==> src/rtl/uart_tx_scheduler.sv <==
// Round-robin scheduler sharing one UART transmitter and its baud clock generator
// between N_REQ byte producers; the baud select only changes while the transmitter is idle.
module uart_tx_scheduler #(
    parameter int N_REQ         = 4,
    parameter int DATA_W        = 8,
    parameter int SETTLE_CYCLES = 16,
    parameter int BUSY_TIMEOUT  = 25000
) (
    input  logic                       clk,
    input  logic                       rst_n,
    input  logic [N_REQ-1:0]           req_valid,
    input  logic [N_REQ*DATA_W-1:0]    req_data,
    input  logic [N_REQ*2-1:0]         req_baud,
    output logic [N_REQ-1:0]           req_ack,
    input  logic                       tx_busy,
    output logic                       tx_start,
    output logic [DATA_W-1:0]          tx_data,
    output logic [1:0]                 select,
    output logic [$clog2(N_REQ)-1:0]   grant_id,
    output logic                       timeout_err
);
    localparam int ID_W  = $clog2(N_REQ);
    localparam int SUM_W = ID_W + 1;
    localparam int SET_W = $clog2(SETTLE_CYCLES + 1);
    localparam int TMO_W = $clog2(BUSY_TIMEOUT + 1);

    typedef enum logic [2:0] {
        S_IDLE,
        S_SETTLE,
        S_START,
        S_WAIT_BUSY,
        S_WAIT_DONE
    } state_t;

    state_t              state_q, state_d;
    logic [ID_W-1:0]     ptr_q, ptr_d;
    logic [ID_W-1:0]     grant_id_q, grant_id_d;
    logic [DATA_W-1:0]   tx_data_q, tx_data_d;
    logic [1:0]          select_q, select_d;
    logic                tx_start_q, tx_start_d;
    logic [N_REQ-1:0]    req_ack_q, req_ack_d;
    logic                timeout_err_q, timeout_err_d;
    logic [SET_W-1:0]    set_cnt_q, set_cnt_d;
    logic [TMO_W-1:0]    tmo_cnt_q, tmo_cnt_d;
    logic                busy_meta_q, busy_sync_q;

    logic                pick_found;
    logic [ID_W-1:0]     pick_idx;
    logic [ID_W-1:0]     cand;
    logic [SUM_W-1:0]    sum;
    logic [1:0]          pick_baud;

    // First valid requester at or after ptr, wrapping modulo N_REQ.
    always_comb begin
        pick_found = 1'b0;
        pick_idx   = '0;
        sum        = '0;
        cand       = '0;
        for (int i = 0; i < N_REQ; i++) begin
            sum = {1'b0, ptr_q} + SUM_W'(i);
            if (sum >= SUM_W'(N_REQ)) begin
                sum = sum - SUM_W'(N_REQ);
            end
            cand = sum[ID_W-1:0];
            if (!pick_found && req_valid[cand]) begin
                pick_found = 1'b1;
                pick_idx   = cand;
            end
        end
        pick_baud = req_baud[2*pick_idx +: 2];
    end

    always_comb begin
        state_d       = state_q;
        ptr_d         = ptr_q;
        grant_id_d    = grant_id_q;
        tx_data_d     = tx_data_q;
        select_d      = select_q;
        tx_start_d    = 1'b0;
        req_ack_d     = '0;
        timeout_err_d = timeout_err_q;
        set_cnt_d     = set_cnt_q;
        tmo_cnt_d     = tmo_cnt_q;
        case (state_q)
            S_IDLE: begin
                if (pick_found) begin
                    grant_id_d = pick_idx;
                    tx_data_d  = req_data[pick_idx*DATA_W +: DATA_W];
                    if (pick_baud != select_q) begin
                        select_d  = pick_baud;
                        set_cnt_d = '0;
                        state_d   = S_SETTLE;
                    end else begin
                        state_d = S_START;
                    end
                end
            end
            S_SETTLE: begin
                if (set_cnt_q >= SET_W'(SETTLE_CYCLES - 1)) begin
                    state_d = S_START;
                end else begin
                    set_cnt_d = set_cnt_q + 1'b1;
                end
            end
            S_START: begin
                tx_start_d = 1'b1;
                tmo_cnt_d  = '0;
                state_d    = S_WAIT_BUSY;
            end
            S_WAIT_BUSY: begin
                if (busy_sync_q) begin
                    req_ack_d[grant_id_q] = 1'b1;
                    ptr_d   = (grant_id_q == ID_W'(N_REQ - 1)) ? '0 : grant_id_q + 1'b1;
                    state_d = S_WAIT_DONE;
                end else if (tmo_cnt_q >= TMO_W'(BUSY_TIMEOUT - 1)) begin
                    // Pointer left alone so the same requester is retried.
                    timeout_err_d = 1'b1;
                    state_d       = S_IDLE;
                end else begin
                    tmo_cnt_d = tmo_cnt_q + 1'b1;
                end
            end
            S_WAIT_DONE: begin
                if (!busy_sync_q) begin
                    state_d = S_IDLE;
                end
            end
            default: state_d = S_IDLE;
        endcase
    end

    always_ff @(posedge clk or negedge rst_n) begin
        if (!rst_n) begin
            state_q       <= S_IDLE;
            ptr_q         <= '0;
            grant_id_q    <= '0;
            tx_data_q     <= '0;
            select_q      <= 2'b00;
            tx_start_q    <= 1'b0;
            req_ack_q     <= '0;
            timeout_err_q <= 1'b0;
            set_cnt_q     <= '0;
            tmo_cnt_q     <= '0;
            busy_meta_q   <= 1'b0;
            busy_sync_q   <= 1'b0;
        end else begin
            state_q       <= state_d;
            ptr_q         <= ptr_d;
            grant_id_q    <= grant_id_d;
            tx_data_q     <= tx_data_d;
            select_q      <= select_d;
            tx_start_q    <= tx_start_d;
            req_ack_q     <= req_ack_d;
            timeout_err_q <= timeout_err_d;
            set_cnt_q     <= set_cnt_d;
            tmo_cnt_q     <= tmo_cnt_d;
            busy_meta_q   <= tx_busy;
            busy_sync_q   <= busy_meta_q;
        end
    end

    assign req_ack     = req_ack_q;
    assign tx_start    = tx_start_q;
    assign tx_data     = tx_data_q;
    assign select      = select_q;
    assign grant_id    = grant_id_q;
    assign timeout_err = timeout_err_q;

endmodule

==> config.mk <==
export PLATFORM = asap7
export DESIGN_NAME = uart_tx_scheduler
export DESIGN_NICKNAME = d
export VERILOG_FILES = /design/src/rtl/uart_tx_scheduler.sv
export SDC_FILE = /design/constraint.sdc
export NUM_CORES = 1
export LEC_CHECK = 0
export CAP_MARGIN = 0
export CORE_ASPECT_RATIO = 0.75
export CORE_MARGIN = 1
export CORE_UTILIZATION = 50
export CORNER = WC
export CTS_CLUSTER_DIAMETER = 40
export DETAILED_ROUTE_END_ITERATION = 7
export DONT_BUFFER_PORTS = 1
export PLACE_DENSITY = 0.71
export SYNTH_ARGS = -nofsm -noshare
export SYNTH_HDL_FRONTEND = slang
export SYNTH_SLANG_ARGS = --single-unit
==> constraint.sdc <==
# times in ps, capacitances in fF
create_clock -name clk -period 945 [get_ports clk]
set_input_delay 236.25 -clock clk [delete_from_list [all_inputs] [get_ports clk]]
set_output_delay 236.25 -clock clk [all_outputs]
set_load 1 [all_outputs]
=== Word-level counts from Yosys, hierarchy flattened ===
Cells that the tools add are included.

* Register bits after elaboration: 45
* Bits of input ports: 47
* Output and inout port bits: 18
* Word-level logic and storage cells: 108

* Add/sub/neg operators: 10
* $lt $le $gt $ge: 12
* Equal/unequal tests: 14
* Shift-type cells: 2
* Multiplexer cells: 40
* Bitwise gates (word level): 1
* Reduce and logical (&&, ||, !) cells: 17

{| class="wikitable"
|+ Operators by type and width
! kind !! count
|-
| 32-bit by 6-bit variable part select with 8-bit output || 1
|-
| 15-bit 2-to-1 mux || 2
|-
| 15-bit case mux with 2 select lines || 1
|-
| 2-bit 2-to-1 mux || 10
|-
| 15-bit by 1-bit adder with 15-bit output, second input constant || 1
|-
| 15-bit greater-or-equal comparator, second input constant || 1
|-
| 2-bit by 3-bit < comparator with 1-bit output, second input constant || 5
|-
| 3-bit 2-to-1 mux || 5
|-
| 5-bit 2-to-1 mux || 3
|-
| 3-bit case mux with 5 select lines || 1
|-
| 2-bit inequality test, second input constant || 7
|-
| 1-bit 2-to-1 mux || 10
|-
| 5-bit case mux with 2 select lines || 1
|-
| 3-bit greater-or-equal comparator, second input constant || 3
|-
| 3-bit AND reduction || 3
|-
| 1-bit binary-select mux with 2-bit select || 4
|-
| 4-bit 2-to-1 mux || 2
|-
| 4-bit AND reduction || 2
|-
| 8-bit by 4-bit variable part select with 2-bit output || 1
|-
| 2-bit by 1-bit subtractor with 2-bit output, second input constant || 4
|-
| 2-bit by 2-bit adder with 3-bit output, second input constant || 2
|-
| 3-bit by 2-bit == test with 1-bit output, second input constant || 2
|-
| 5-bit by 1-bit adder with 5-bit output, second input constant || 1
|-
| 5-bit by 4-bit greater-or-equal comparator with 1-bit output, second input constant || 1
|-
| 16 further kinds || 23
|}

=== Depth between registers and ports, before layout ===
Gate-level depths: netlist of the first run.

* Depth after elaboration: 19
* Depth in mapped cells: 9
* Gate-level depth less buffers: 8

=== Least setup slack after synthesis of the first run ===
OpenSTA, ideal clock, no wires.

* Kind: input to register
* Start point: input req_valid[1]
* End point: register set_cnt_q[1]
* Library setup time: 40.0 ps
* Data arrival time: 585.0 ps
* Required time: 905.0 ps
* Setup slack: 320.0 ps
* Cell stages on the path: 9
* Path buffers: 1
* Path through: INVx2 OA211x2 OAI21x1 BUFx6f AOI211x1 OR3x1 AO221x2 AND2x4 OAI22x1

* Word-level cells in the longest chain between the ends: 16
* Elaborated cells on any way between the ends: 27
* Those cells by class: eq/ne: 3; shift: 1; mux: 16; reduce/logical: 7

{| class="wikitable"
|+ RTL lines
! item !! RTL line !! RTL
|-
| from (decl) || 11 || <nowiki>input logic [N_REQ-1:0] req_valid,</nowiki>
|-
| 1-bit binary-select mux with 2-bit select || 65 || <nowiki>if (!pick_found && req_valid[cand]) begin</nowiki>
|-
| 1-bit 2-to-1 mux (implied by the code) || 65 ||
|-
| 1-bit 2-to-1 mux || 65 ||
|-
| 1-bit zero test || 65 ||
|-
| 1-bit logical AND || 65 ||
|-
| 1-bit 2-to-1 mux || 65 ||
|-
| 1-bit zero test || 65 ||
|-
| 1-bit logical AND || 65 ||
|-
| 1-bit 2-to-1 mux || 65 ||
|-
| 1-bit zero test || 65 ||
|-
| 1-bit logical AND || 65 ||
|-
| 2-bit 2-to-1 mux || 65 ||
|-
| 8-bit by 4-bit variable part select with 2-bit output || 70 || <nowiki>pick_baud = req_baud[2*pick_idx +: 2];</nowiki>
|-
| 2-bit inequality test || 89 || <nowiki>if (pick_baud != select_q) begin</nowiki>
|-
| 2-bit inequality test (no source line) || - ||
|-
| 4-bit AND reduction (no source line) (*) || - ||
|-
| to (signal assigned) || 155 || <nowiki>set_cnt_q <= set_cnt_d;</nowiki>
|-
| to (decl) || 43 || <nowiki>logic [SET_W-1:0] set_cnt_q, set_cnt_d;</nowiki>
|}

Every way passes the cells marked *; elsewhere a longest branch is shown, timed or not. The select of a mux whose other input is x is not followed.
A chain may end at the register's enable or synchronous reset.

=== Final worst setup path of the first run ===
Same ends and word-level chain as after synthesis.

==> flow_summary.html, run 1 <==
<table>
<tr><th>Metric</th><th>Value</th></tr>
<tr><th colspan="2">Worst setup path</th></tr>
<tr><td>Critical path class</td><td>in2reg</td></tr>
<tr><td>Crit path max-delay family</td><td>compound AO/OA/AOI/OAI gates</td></tr>
<tr><td>Reg2Reg Depth</td><td>7</td></tr>
<tr><td>Crit start category</td><td>primary input</td></tr>
<tr><td>Worst endpoint data arrival time</td><td>710 ps</td></tr>
<tr><td>R2R Path End</td><td>set_cnt_q[1]</td></tr>
<tr><td>Source of the worst register-to-register timing path</td><td>ptr_q[0]</td></tr>
<tr><td>Critical path fanouts, max</td><td>20</td></tr>
<tr><td>Ordered cell list for the critical path</td><td>INVx2 &gt; OA211x2 &gt; OAI21x1 &gt; AOI211x1 &gt; OR3x1 &gt; AO221x2 &gt; AND2x4 &gt; OAI22x1</td></tr>
<tr><td>Number of buffers and inverters on the critical path</td><td>1</td></tr>
<tr><td>Internal reg-to-reg setup slack</td><td>309 ps</td></tr>
<tr><td>Max stage delay cell, worst path</td><td>OAI21x1</td></tr>
<tr><td>Required arrival time at the worst endpoint</td><td>993 ps</td></tr>
<tr><td>Worst setup EP type</td><td>register</td></tr>
<tr><td>Peak per-stage delay on the critical path</td><td>110 ps</td></tr>
<tr><th colspan="2">Outcome</th></tr>
<tr><td>Run status</td><td>finished clean</td></tr>
<tr><th colspan="2">Timing</th></tr>
<tr><td>Max-slew violation count</td><td>0</td></tr>
<tr><td>Actual slew at the worst max-slew pin</td><td>221.1 ps</td></tr>
<tr><td>Min Tclk post-route</td><td>661.1 ps</td></tr>
<tr><td>Max transition margin</td><td>30.90%</td></tr>
<tr><td>Fraction of the cycle the final worst path needs</td><td>69.96%</td></tr>
<tr><td>Setup-violating endpoint count in the final report</td><td>0</td></tr>
<tr><td>Max frequency</td><td>1513 MHz</td></tr>
<tr><td>Setup TNS</td><td>0 ps</td></tr>
<tr><td>RSZ-0062 raised after global routing</td><td>no</td></tr>
<tr><td>Clk_skew</td><td>11.87 ps</td></tr>
<tr><td>Final hold violation count</td><td>0</td></tr>
<tr><th colspan="2">Final layout</th></tr>
<tr><td>Highest-count cells in the layout ignoring fill and taps</td><td>INVx1 (45), DFFASRHQNx1 (45), TIEHIx1 (45)</td></tr>
<tr><td>Proportion of layout cells with a drive suffix above 1</td><td>26.76%</td></tr>
<tr><td>Post-layout instance area</td><td>43.01 µm²</td></tr>
<tr><td>Area delta synth-&gt;final</td><td>9.057%</td></tr>
<tr><td>Number of inserted diodes</td><td>0</td></tr>
<tr><td>Filler Cells Inserted</td><td>407</td></tr>
<tr><td>Post-layout nets</td><td>386</td></tr>
<tr><td>Finished Layout Cells</td><td>396</td></tr>
<tr><th colspan="2">Detailed routing</th></tr>
<tr><td>DRT iter0 DRCs</td><td>63</td></tr>
<tr><td>Final Routed Wirelength</td><td>711 µm</td></tr>
<tr><td>Vias</td><td>2761</td></tr>
<tr><td>Post-route DRC</td><td>0</td></tr>
<tr><td>Per-cell routed wire length</td><td>1.795 µm</td></tr>
<tr><td>Via density per instance</td><td>6.972</td></tr>
<tr><td>Remaining antenna violation count</td><td>0</td></tr>
<tr><td>First-pass iteration count of the detailed router</td><td>6</td></tr>
<tr><th colspan="2">Min path</th></tr>
<tr><td>Cells on Worst Hold Path</td><td>1</td></tr>
<tr><td>Endpoint of the worst hold path</td><td>busy_sync_q</td></tr>
<tr><td>Hold path start</td><td>busy_meta_q</td></tr>
<tr><td>Classification of the worst-slack hold path</td><td>reg2reg</td></tr>
<tr><th colspan="2">Power and ir drop</th></tr>
<tr><td>Worst ir drop on vdd</td><td>0.001373 V</td></tr>
<tr><td>Net Sw Frac</td><td>41.87%</td></tr>
<tr><td>Portion of total power attributed to combinational logic</td><td>53.8%</td></tr>
<tr><td>Power dissipated by switching net loads</td><td>74.52 µW</td></tr>
<tr><td>Clock group share of total power</td><td>11.4%</td></tr>
<tr><td>Fraction of power consumed by sequential logic</td><td>34.8%</td></tr>
<tr><td>Internal Power</td><td>103.1 µW</td></tr>
<tr><td>Cell Pwr Density</td><td>4138 nW/µm²</td></tr>
<tr><td>Cell leakage power</td><td>0.4033 µW</td></tr>
<tr><th colspan="2">Place</th></tr>
<tr><td>Number of port buffers</td><td>0</td></tr>
<tr><td>Cell Count Post-Placement</td><td>388</td></tr>
<tr><td>DP Area</td><td>42.40 µm²</td></tr>
<tr><td>Placer's final routability congestion estimate</td><td>0.5969</td></tr>
<tr><td>Dpl hpwl</td><td>541.1 µm</td></tr>
<tr><th colspan="2">Floorplan</th></tr>
<tr><td>Die Footprint</td><td>118.8 µm²</td></tr>
<tr><td>Core outline area</td><td>77.16 µm²</td></tr>
<tr><td># rows</td><td>28</td></tr>
<tr><td>Top-level I/O count</td><td>65</td></tr>
<tr><td>Effective utilization at floorplan</td><td>51.12%</td></tr>
<tr><td>Vertical die dimension</td><td>9.691 µm</td></tr>
<tr><td>Die span in x</td><td>12.26 µm</td></tr>
<tr><th colspan="2">Synthesis</th></tr>
<tr><td>Post-Syn Instances</td><td>295</td></tr>
<tr><td>Post-Synthesis Mean Instance Area</td><td>0.1337 µm²</td></tr>
<tr><td>Synth Warn #</td><td>1</td></tr>
<tr><td>Count of state elements after synthesis</td><td>45</td></tr>
<tr><td>Post-synth cell types</td><td>32</td></tr>
<tr><td>Post-synthesis instance area</td><td>39.44 µm²</td></tr>
<tr><td>Portion of the post-synthesis area used by sequential elements</td><td>43.25%</td></tr>
<tr><th colspan="2">Clocking</th></tr>
<tr><td>Clock transition at the registers of the reported paths</td><td>60 ps</td></tr>
<tr><td>Clock tree from TritonCTS</td><td>done</td></tr>
<tr><td>Count of clock tree sinks</td><td>45</td></tr>
<tr><td>CTS resizes</td><td>0</td></tr>
<tr><td>Hold_buf cts</td><td>0</td></tr>
<tr><td>Htree depth</td><td>2</td></tr>
<tr><td>Root buffer cell</td><td>BUFx2</td></tr>
<tr><td>Clock tree buffer depth</td><td>2</td></tr>
<tr><td>Insertion delay of the later-clocked pin in the worst-skew pair</td><td>86 ps</td></tr>
<tr><td>Cts bufs inserted</td><td>5</td></tr>
<tr><td>Post-CTS Setup Bufs</td><td>0</td></tr>
<tr><th colspan="2">Global routing</th></tr>
<tr><td>Wire length of the first global-routing pass</td><td>1156 µm</td></tr>
<tr><td>Pin count of the biggest net entering global routing</td><td>46</td></tr>
<tr><td>Remaining global-route overflow</td><td>0</td></tr>
<tr><td>Vias in the first global route</td><td>2551</td></tr>
<tr><td>Gr usage total</td><td>7.470%</td></tr>
<tr><th colspan="2">Job</th></tr>
<tr><td>Number of maximum-capacitance violations</td><td>0</td></tr>
</table>
synth_stat cells (all sizes together):
cell / number / area [µm²]
OA21: 10 / 1.021
AO221: 2 / 0.3062
OR2: 8 / 0.6998
AOI211: 4 / 0.6998
NAND3: 1 / 0.1604
OR3: 22 / 1.925
XOR2: 2 / 0.3208
INV: 46 / 2.027
TIEHI: 1 / 0.04374
BUF: 7 / 0.5978
AND2: 36 / 3.208
AOI21: 2 / 0.2333
NOR3: 1 / 0.1604
DFFASRHQN: 45 / 17.06
NAND2: 9 / 0.8456
NOR2: 10 / 0.8748
OAI22: 2 / 0.2916
AND4: 3 / 0.3062
AO21: 34 / 3.003
OA211: 16 / 1.866
OAI21: 12 / 1.400
OR4: 3 / 0.3062
AND3: 13 / 1.137
XNOR2: 5 / 0.8019
OA22: 1 / 0.1458
metal layers:
layer | part of all wire (%) | up-vias | wire length [µm] | GRT usage, %
M7 | 0 | - | 0 | 0
M6 | 0 | 0 | 0 | 0
M5 | 7.6 | 0 | 54 | 3.830
M4 | 10 | 59 | 74 | 2.790
M3 | 43 | 194 | 304 | 12.44
M2 | 39 | 1476 | 279 | 18.15
M1 | - | 1032 | - | -
sequential cells by signal (all words and copies together), names as in the netlist:
signal	cells
tmo_cnt_q	15
tx_data	8
set_cnt_q	5
req_ack	4
state_q	3
grant_id	2
ptr_q	2
select	2
busy_meta_q	1
busy_sync_q	1
timeout_err	1
tx_start	1
worst reg2reg max path, stage delays in order, from the launching register on:
cell         delay (ps)
DFFASRHQNx1         133
AO21x1               67
OAI21x1             112
AOI211x1             97
OR3x1                63
AO221x2              70
AND2x4               42
OAI22x1              19
through the flow:
step | total power, µW | util [%] | hold WS (ps) | setup WS [ps]
2_1_floorplan | 150.0 | - | 67.23 | 320.0
3_3_place_gp | 157.1 | 54.95 | 67.79 | 214.7
3_5_place_dp | 158.3 | 54.95 | 70.04 | 201.9
4_1_cts | 178.3 | 55.74 | 68.22 | 291.0
5_1_grt | 185.6 | 55.74 | 71.90 | 277.0
6_report | 178.0 | 55.74 | 67.93 | 283.9
layout make-up:
type / count / area, µm² / share of cell area (%)
clock buffers: 6 / 0.4374 / 1.017
tie cells: 45 / 1.968 / 4.576
clock inverters: 2 / 0.1750 / 0.4068
flip-flops and latches: 45 / 17.06 / 39.66
multi-input cells: 196 / 19.71 / 45.83
well taps: 56 / 1.633 / 3.797
inverters: 46 / 2.027 / 4.712
power by group through the flow:
stage                     Combinational, µW  Sequential [µW]  Clock [µW]
final                                  95.8             61.9        20.4
after detailed placement               95.3             62.9           0
after global routing                    101             62.8        22.2
after global placement                 94.4             62.7           0
after CTS                              95.7             61.9        20.7
after floorplan                        89.0             61.0           0
worst max-delay path by stage:
stage / start / to / cells after the start
floorplan: req_valid[1] / set_cnt_q[1] / 9
global placement: req_valid[1] / set_cnt_q[1] / 8
detailed placement: req_valid[1] / set_cnt_q[1] / 8
CTS: req_valid[1] / set_cnt_q[1] / 8
global route: req_valid[1] / set_cnt_q[1] / 8
finish: req_valid[1] / set_cnt_q[1] / 8
cell families (layout without fill, tap and decap cells):
family                    after synthesis  after routing  synth area share [%]
DFF                                    45             45                 43.25
AOI/OAI and AO/OA                      83             83                 22.74
other                                   1             45                0.1109
xor gates and xnor gates                7              7                 2.847
and+or+nand+nor                       106            106                 24.40
buffers and inverters                  53             54                 6.654
Power figures use the tool's default switching activity.
==> inputs of run 2 (changes only) <==
Settings changed: ABC_AREA set to 1.
Clock period 945 ps to 650 ps, I/O delays scaled along.
==> run 2 against run 1 <==
Net effect: area after synthesis increased by 18%; wire length grew 20%; first-iteration DRC count is 19% lower; register-to-register slack lost 310 ps; clock power up 70%; cell count rose by 28%; total power rose to 2.8 times the previous value; critical path type is now reg2reg; highest routed layer unchanged.
==> flow_summary.html, run 2 <==
<table>
<tr><th>Metric</th><th>Value</th></tr>
<tr><th colspan="2">Final layout</th></tr>
<tr><td>Number of inserted diodes</td><td>0</td></tr>
<tr><td>Area delta synth-&gt;final</td><td>16.10%</td></tr>
<tr><td>Register with the highest flop count</td><td>tmo_cnt_q</td></tr>
<tr><td>Proportion of layout cells with a drive suffix above 1</td><td>31.24%</td></tr>
<tr><td>Final Core Density</td><td>60.05%</td></tr>
<tr><td>Post-layout instance area</td><td>53.84 µm²</td></tr>
<tr><td>Flip-flop count of the largest register after layout</td><td>15</td></tr>
<tr><td>Most common cell after layout, fill and taps aside</td><td>INVx1</td></tr>
<tr><td>Post-layout nets</td><td>491</td></tr>
<tr><td>Highest-count cells in the layout ignoring fill and taps</td><td>INVx1 (58), OA21x2 (52), DFFASRHQNx1 (45), TIEHIx1 (45), NAND2x1 (33)</td></tr>
<tr><th colspan="2">Global routing</th></tr>
<tr><td>Gr usage total</td><td>7.444%</td></tr>
<tr><td>Wire length of the first global-routing pass</td><td>1354 µm</td></tr>
<tr><td>Remaining global-route overflow</td><td>0</td></tr>
<tr><td>Pin count of the biggest net entering global routing</td><td>46</td></tr>
<tr><td>Vias in the first global route</td><td>2978</td></tr>
<tr><th colspan="2">Timing</th></tr>
<tr><td>Clk_skew</td><td>5.848 ps</td></tr>
<tr><td>RSZ-0062 raised after global routing</td><td>yes</td></tr>
<tr><td>Hold_ws</td><td>40.61 ps</td></tr>
<tr><td>Max frequency</td><td>1539 MHz</td></tr>
<tr><td>Max transition margin</td><td>64.11%</td></tr>
<tr><td>Fraction of the cycle the final worst path needs</td><td>99.97%</td></tr>
<tr><td>Setup TNS</td><td>0 ps</td></tr>
<tr><td>Min Tclk post-route</td><td>649.8 ps</td></tr>
<tr><td>Final hold violation count</td><td>0</td></tr>
<tr><td>Final WS setup</td><td>0.1741 ps</td></tr>
<tr><td>Actual slew at the worst max-slew pin</td><td>114.9 ps</td></tr>
<tr><td>Max-slew violation count</td><td>0</td></tr>
<tr><td>Setup-violating endpoint count in the final report</td><td>0</td></tr>
<tr><th colspan="2">Floorplan</th></tr>
<tr><td>Effective utilization at floorplan</td><td>51.72%</td></tr>
<tr><td>Die Footprint</td><td>135.7 µm²</td></tr>
<tr><td>Core outline area</td><td>89.67 µm²</td></tr>
<tr><td>Top-level I/O count</td><td>65</td></tr>
<tr><td># rows</td><td>30</td></tr>
<tr><td>Die span in x</td><td>13.12 µm</td></tr>
<tr><td>Vertical die dimension</td><td>10.34 µm</td></tr>
<tr><th colspan="2">Place</th></tr>
<tr><td>Placer's final routability congestion estimate</td><td>0.5127</td></tr>
<tr><td>Post-Place Worst Slack</td><td>8.505 ps</td></tr>
<tr><td>Dpl hpwl</td><td>659.2 µm</td></tr>
<tr><td>Number of port buffers</td><td>0</td></tr>
<tr><td>DP Area</td><td>50.69 µm²</td></tr>
<tr><th colspan="2">Detailed routing</th></tr>
<tr><td>Per-cell routed wire length</td><td>1.695 µm</td></tr>
<tr><td>Post-route DRC</td><td>0</td></tr>
<tr><td>Wire length the detailed router placed on M2</td><td>320 µm</td></tr>
<tr><td>First-pass iteration count of the detailed router</td><td>3</td></tr>
<tr><td>Final Routed Wirelength</td><td>856 µm</td></tr>
<tr><td>Total M4 wirelength after detailed routing</td><td>87 µm</td></tr>
<tr><td>Remaining antenna violation count</td><td>0</td></tr>
<tr><td>DRT iter0 DRCs</td><td>51</td></tr>
<tr><td>Via density per instance</td><td>6.380</td></tr>
<tr><td>Detailed-routed wire length on M3</td><td>400 µm</td></tr>
<tr><td>Vias</td><td>3222</td></tr>
<tr><th colspan="2">Synthesis</th></tr>
<tr><td>Share of flip-flops with an asynchronous set or reset</td><td>100.0%</td></tr>
<tr><td>Most common flop cell mapped by yosys</td><td>DFFASRHQNx1</td></tr>
<tr><td>Library cell with the largest summed area after synthesis</td><td>DFFASRHQNx1</td></tr>
<tr><td>Most numerous cell in the Yosys netlist</td><td>INVx1</td></tr>
<tr><td>Largest cells by area after synthesis</td><td>DFFASRHQNx1 (37%), OA21x2 (11%), NAND2x1 (6.8%), NOR2x1 (6.4%), OAI21x1 (5.8%)</td></tr>
<tr><td>Synth top cells by count</td><td>INVx1 (60), OA21x2 (52), DFFASRHQNx1 (45)</td></tr>
<tr><td>Synth Warn #</td><td>1</td></tr>
<tr><td>Post-Synthesis Mean Instance Area</td><td>0.1257 µm²</td></tr>
<tr><td>Post-synthesis instance area</td><td>46.38 µm²</td></tr>
<tr><td>Proportion of netlist area held by the largest area contributor</td><td>36.78%</td></tr>
<tr><td>Count of state elements after synthesis</td><td>45</td></tr>
<tr><td>Post-Syn Instances</td><td>369</td></tr>
<tr><td>Post-synth cell types</td><td>32</td></tr>
<tr><td>Portion of the post-synthesis area used by sequential elements</td><td>36.78%</td></tr>
<tr><th colspan="2">Outcome</th></tr>
<tr><td>Run status</td><td>finished clean</td></tr>
<tr><th colspan="2">Worst setup path</th></tr>
<tr><td>R2R Path End</td><td>set_cnt_q[2]</td></tr>
<tr><td>Critical path class</td><td>reg2reg</td></tr>
<tr><td>Internal reg-to-reg setup slack</td><td>0.2 ps</td></tr>
<tr><td>Source of the worst register-to-register timing path</td><td>ptr_q[0]</td></tr>
<tr><td>Critical path fanouts, max</td><td>8</td></tr>
<tr><td>Crit start category</td><td>register</td></tr>
<tr><td>Required arrival time at the worst endpoint</td><td>705 ps</td></tr>
<tr><td>Reg2Reg Depth</td><td>19</td></tr>
<tr><td>Worst setup EP type</td><td>register</td></tr>
<tr><td>Worst endpoint data arrival time</td><td>705 ps</td></tr>
<tr><th colspan="2">Job</th></tr>
<tr><td>Number of maximum-capacitance violations</td><td>0</td></tr>
<tr><th colspan="2">Power and ir drop</th></tr>
<tr><td>Internal Power</td><td>269.9 µW</td></tr>
<tr><td>Worst ir drop on vdd</td><td>0.003358 V</td></tr>
<tr><td>Fraction of power consumed by sequential logic</td><td>16.8%</td></tr>
<tr><td>Cell Pwr Density</td><td>9301 nW/µm²</td></tr>
<tr><td>Power dissipated by switching net loads</td><td>230.3 µW</td></tr>
<tr><td>Net Sw Frac</td><td>45.99%</td></tr>
<tr><td>Cell leakage power</td><td>0.5297 µW</td></tr>
<tr><td>Portion of total power attributed to combinational logic</td><td>76.3%</td></tr>
<tr><td>Clock group share of total power</td><td>6.9%</td></tr>
<tr><th colspan="2">Clocking</th></tr>
<tr><td>Count of clock tree sinks</td><td>45</td></tr>
<tr><td>Clock tree from TritonCTS</td><td>done</td></tr>
<tr><td>Htree depth</td><td>2</td></tr>
<tr><td>Root buffer cell</td><td>BUFx4</td></tr>
<tr><td>Cts bufs inserted</td><td>5</td></tr>
<tr><td>Insertion delay of the later-clocked pin in the worst-skew pair</td><td>83 ps</td></tr>
<tr><td>Clock tree buffer depth</td><td>2</td></tr>
<tr><td>Clock transition at the registers of the reported paths</td><td>40 ps</td></tr>
<tr><th colspan="2">Min path</th></tr>
<tr><td>Classification of the worst-slack hold path</td><td>in2async</td></tr>
</table>
run 2: per-layer routing:
| layer | GRT usage, % | part of all wire (%) | vias up |
|---|---|---|---|
| M7 | 0 | 0 | - |
| M6 | 0 | 0 | 0 |
| M5 | 3.076 | 5.5 | 0 |
| M4 | 3.024 | 10 | 46 |
| M3 | 14.02 | 47 | 181 |
| M2 | 16.49 | 37 | 1701 |
| M1 | - | - | 1294 |
run 2: critical path, stage by stage (launching register included):
cell         delay (ps)
DFFASRHQNx1          99
BUFx6f               37
BUFx6f               28
INVx6                17
NAND2x2              20
AOI21x1              29
NOR2x1               33
NAND2x1              30
NOR2x1               25
OAI21x1              26
BUFx6f               38
BUFx6f               28
OAI21x1              14
NOR2x1               26
OAI21x1              23
NAND2x2              25
NOR2x1               23
AOI21x1              47
NAND2x1              26
NAND2x1              23
run 2: timing repair:
item,CTS,global route
resized for setup,0,18
setup endpoints to repair,0,4
setup buffers,0,20
hold buffers,0,0
run 2: how the worst max path moves through the flow:
stage | startpoint | slack [ps] | to
6_report | ptr_q[0] | 0.2 | set_cnt_q[2]
5_1_grt | ptr_q[0] | -25 | set_cnt_q[2]
4_1_cts | ptr_q[0] | 3 | set_cnt_q[0]
3_5_place_dp | ptr_q[0] | 9 | set_cnt_q[0]
3_3_place_gp | ptr_q[0] | 21 | set_cnt_q[0]
2_1_floorplan | ptr_q[0] | 0.3 | set_cnt_q[0]
run 2: stage by stage:
step,instances,total power (µW)
final,505,500.8
after global routing,505,521.4
after CTS,485,458.3
after detailed placement,477,423.7
after global placement,477,420.9
after floorplan,413,390.4
run 2: cell type report:
type | instances | area, µm²
repair buffers | 33 | 3.426
well taps | 60 | 1.750
clock inverters | 2 | 0.1750
tie cells | 45 | 1.968
multi-input cells | 249 | 25.79
flip-flops and latches | 45 | 17.06
clock buffers | 6 | 0.5832
fillers | 475 | 35.82
inverters | 65 | 3.091
run 2: power groups by stage:
| stage | clock network (µW) | logic (µW) | registers (µW) |
|---|---|---|---|
| after detailed placement | 0 | 338 | 85.6 |
| after floorplan | 0 | 306 | 84.3 |
| after global placement | 0 | 335 | 85.5 |
| final | 34.6 | 382 | 84.0 |
| after CTS | 35.6 | 339 | 84.1 |
| after global routing | 37.2 | 399 | 84.8 |
run 2: logic make-up after synthesis:
logic type | after synthesis | synth area share (%)
AO/OA/AOI/OAI | 118 | 26.91
XOR/XNOR | 3 | 1.037
buffers and inverters | 74 | 8.519
flip-flops | 45 | 36.78
other | 1 | 0.09431
AND/OR/NAND/NOR | 128 | 26.66
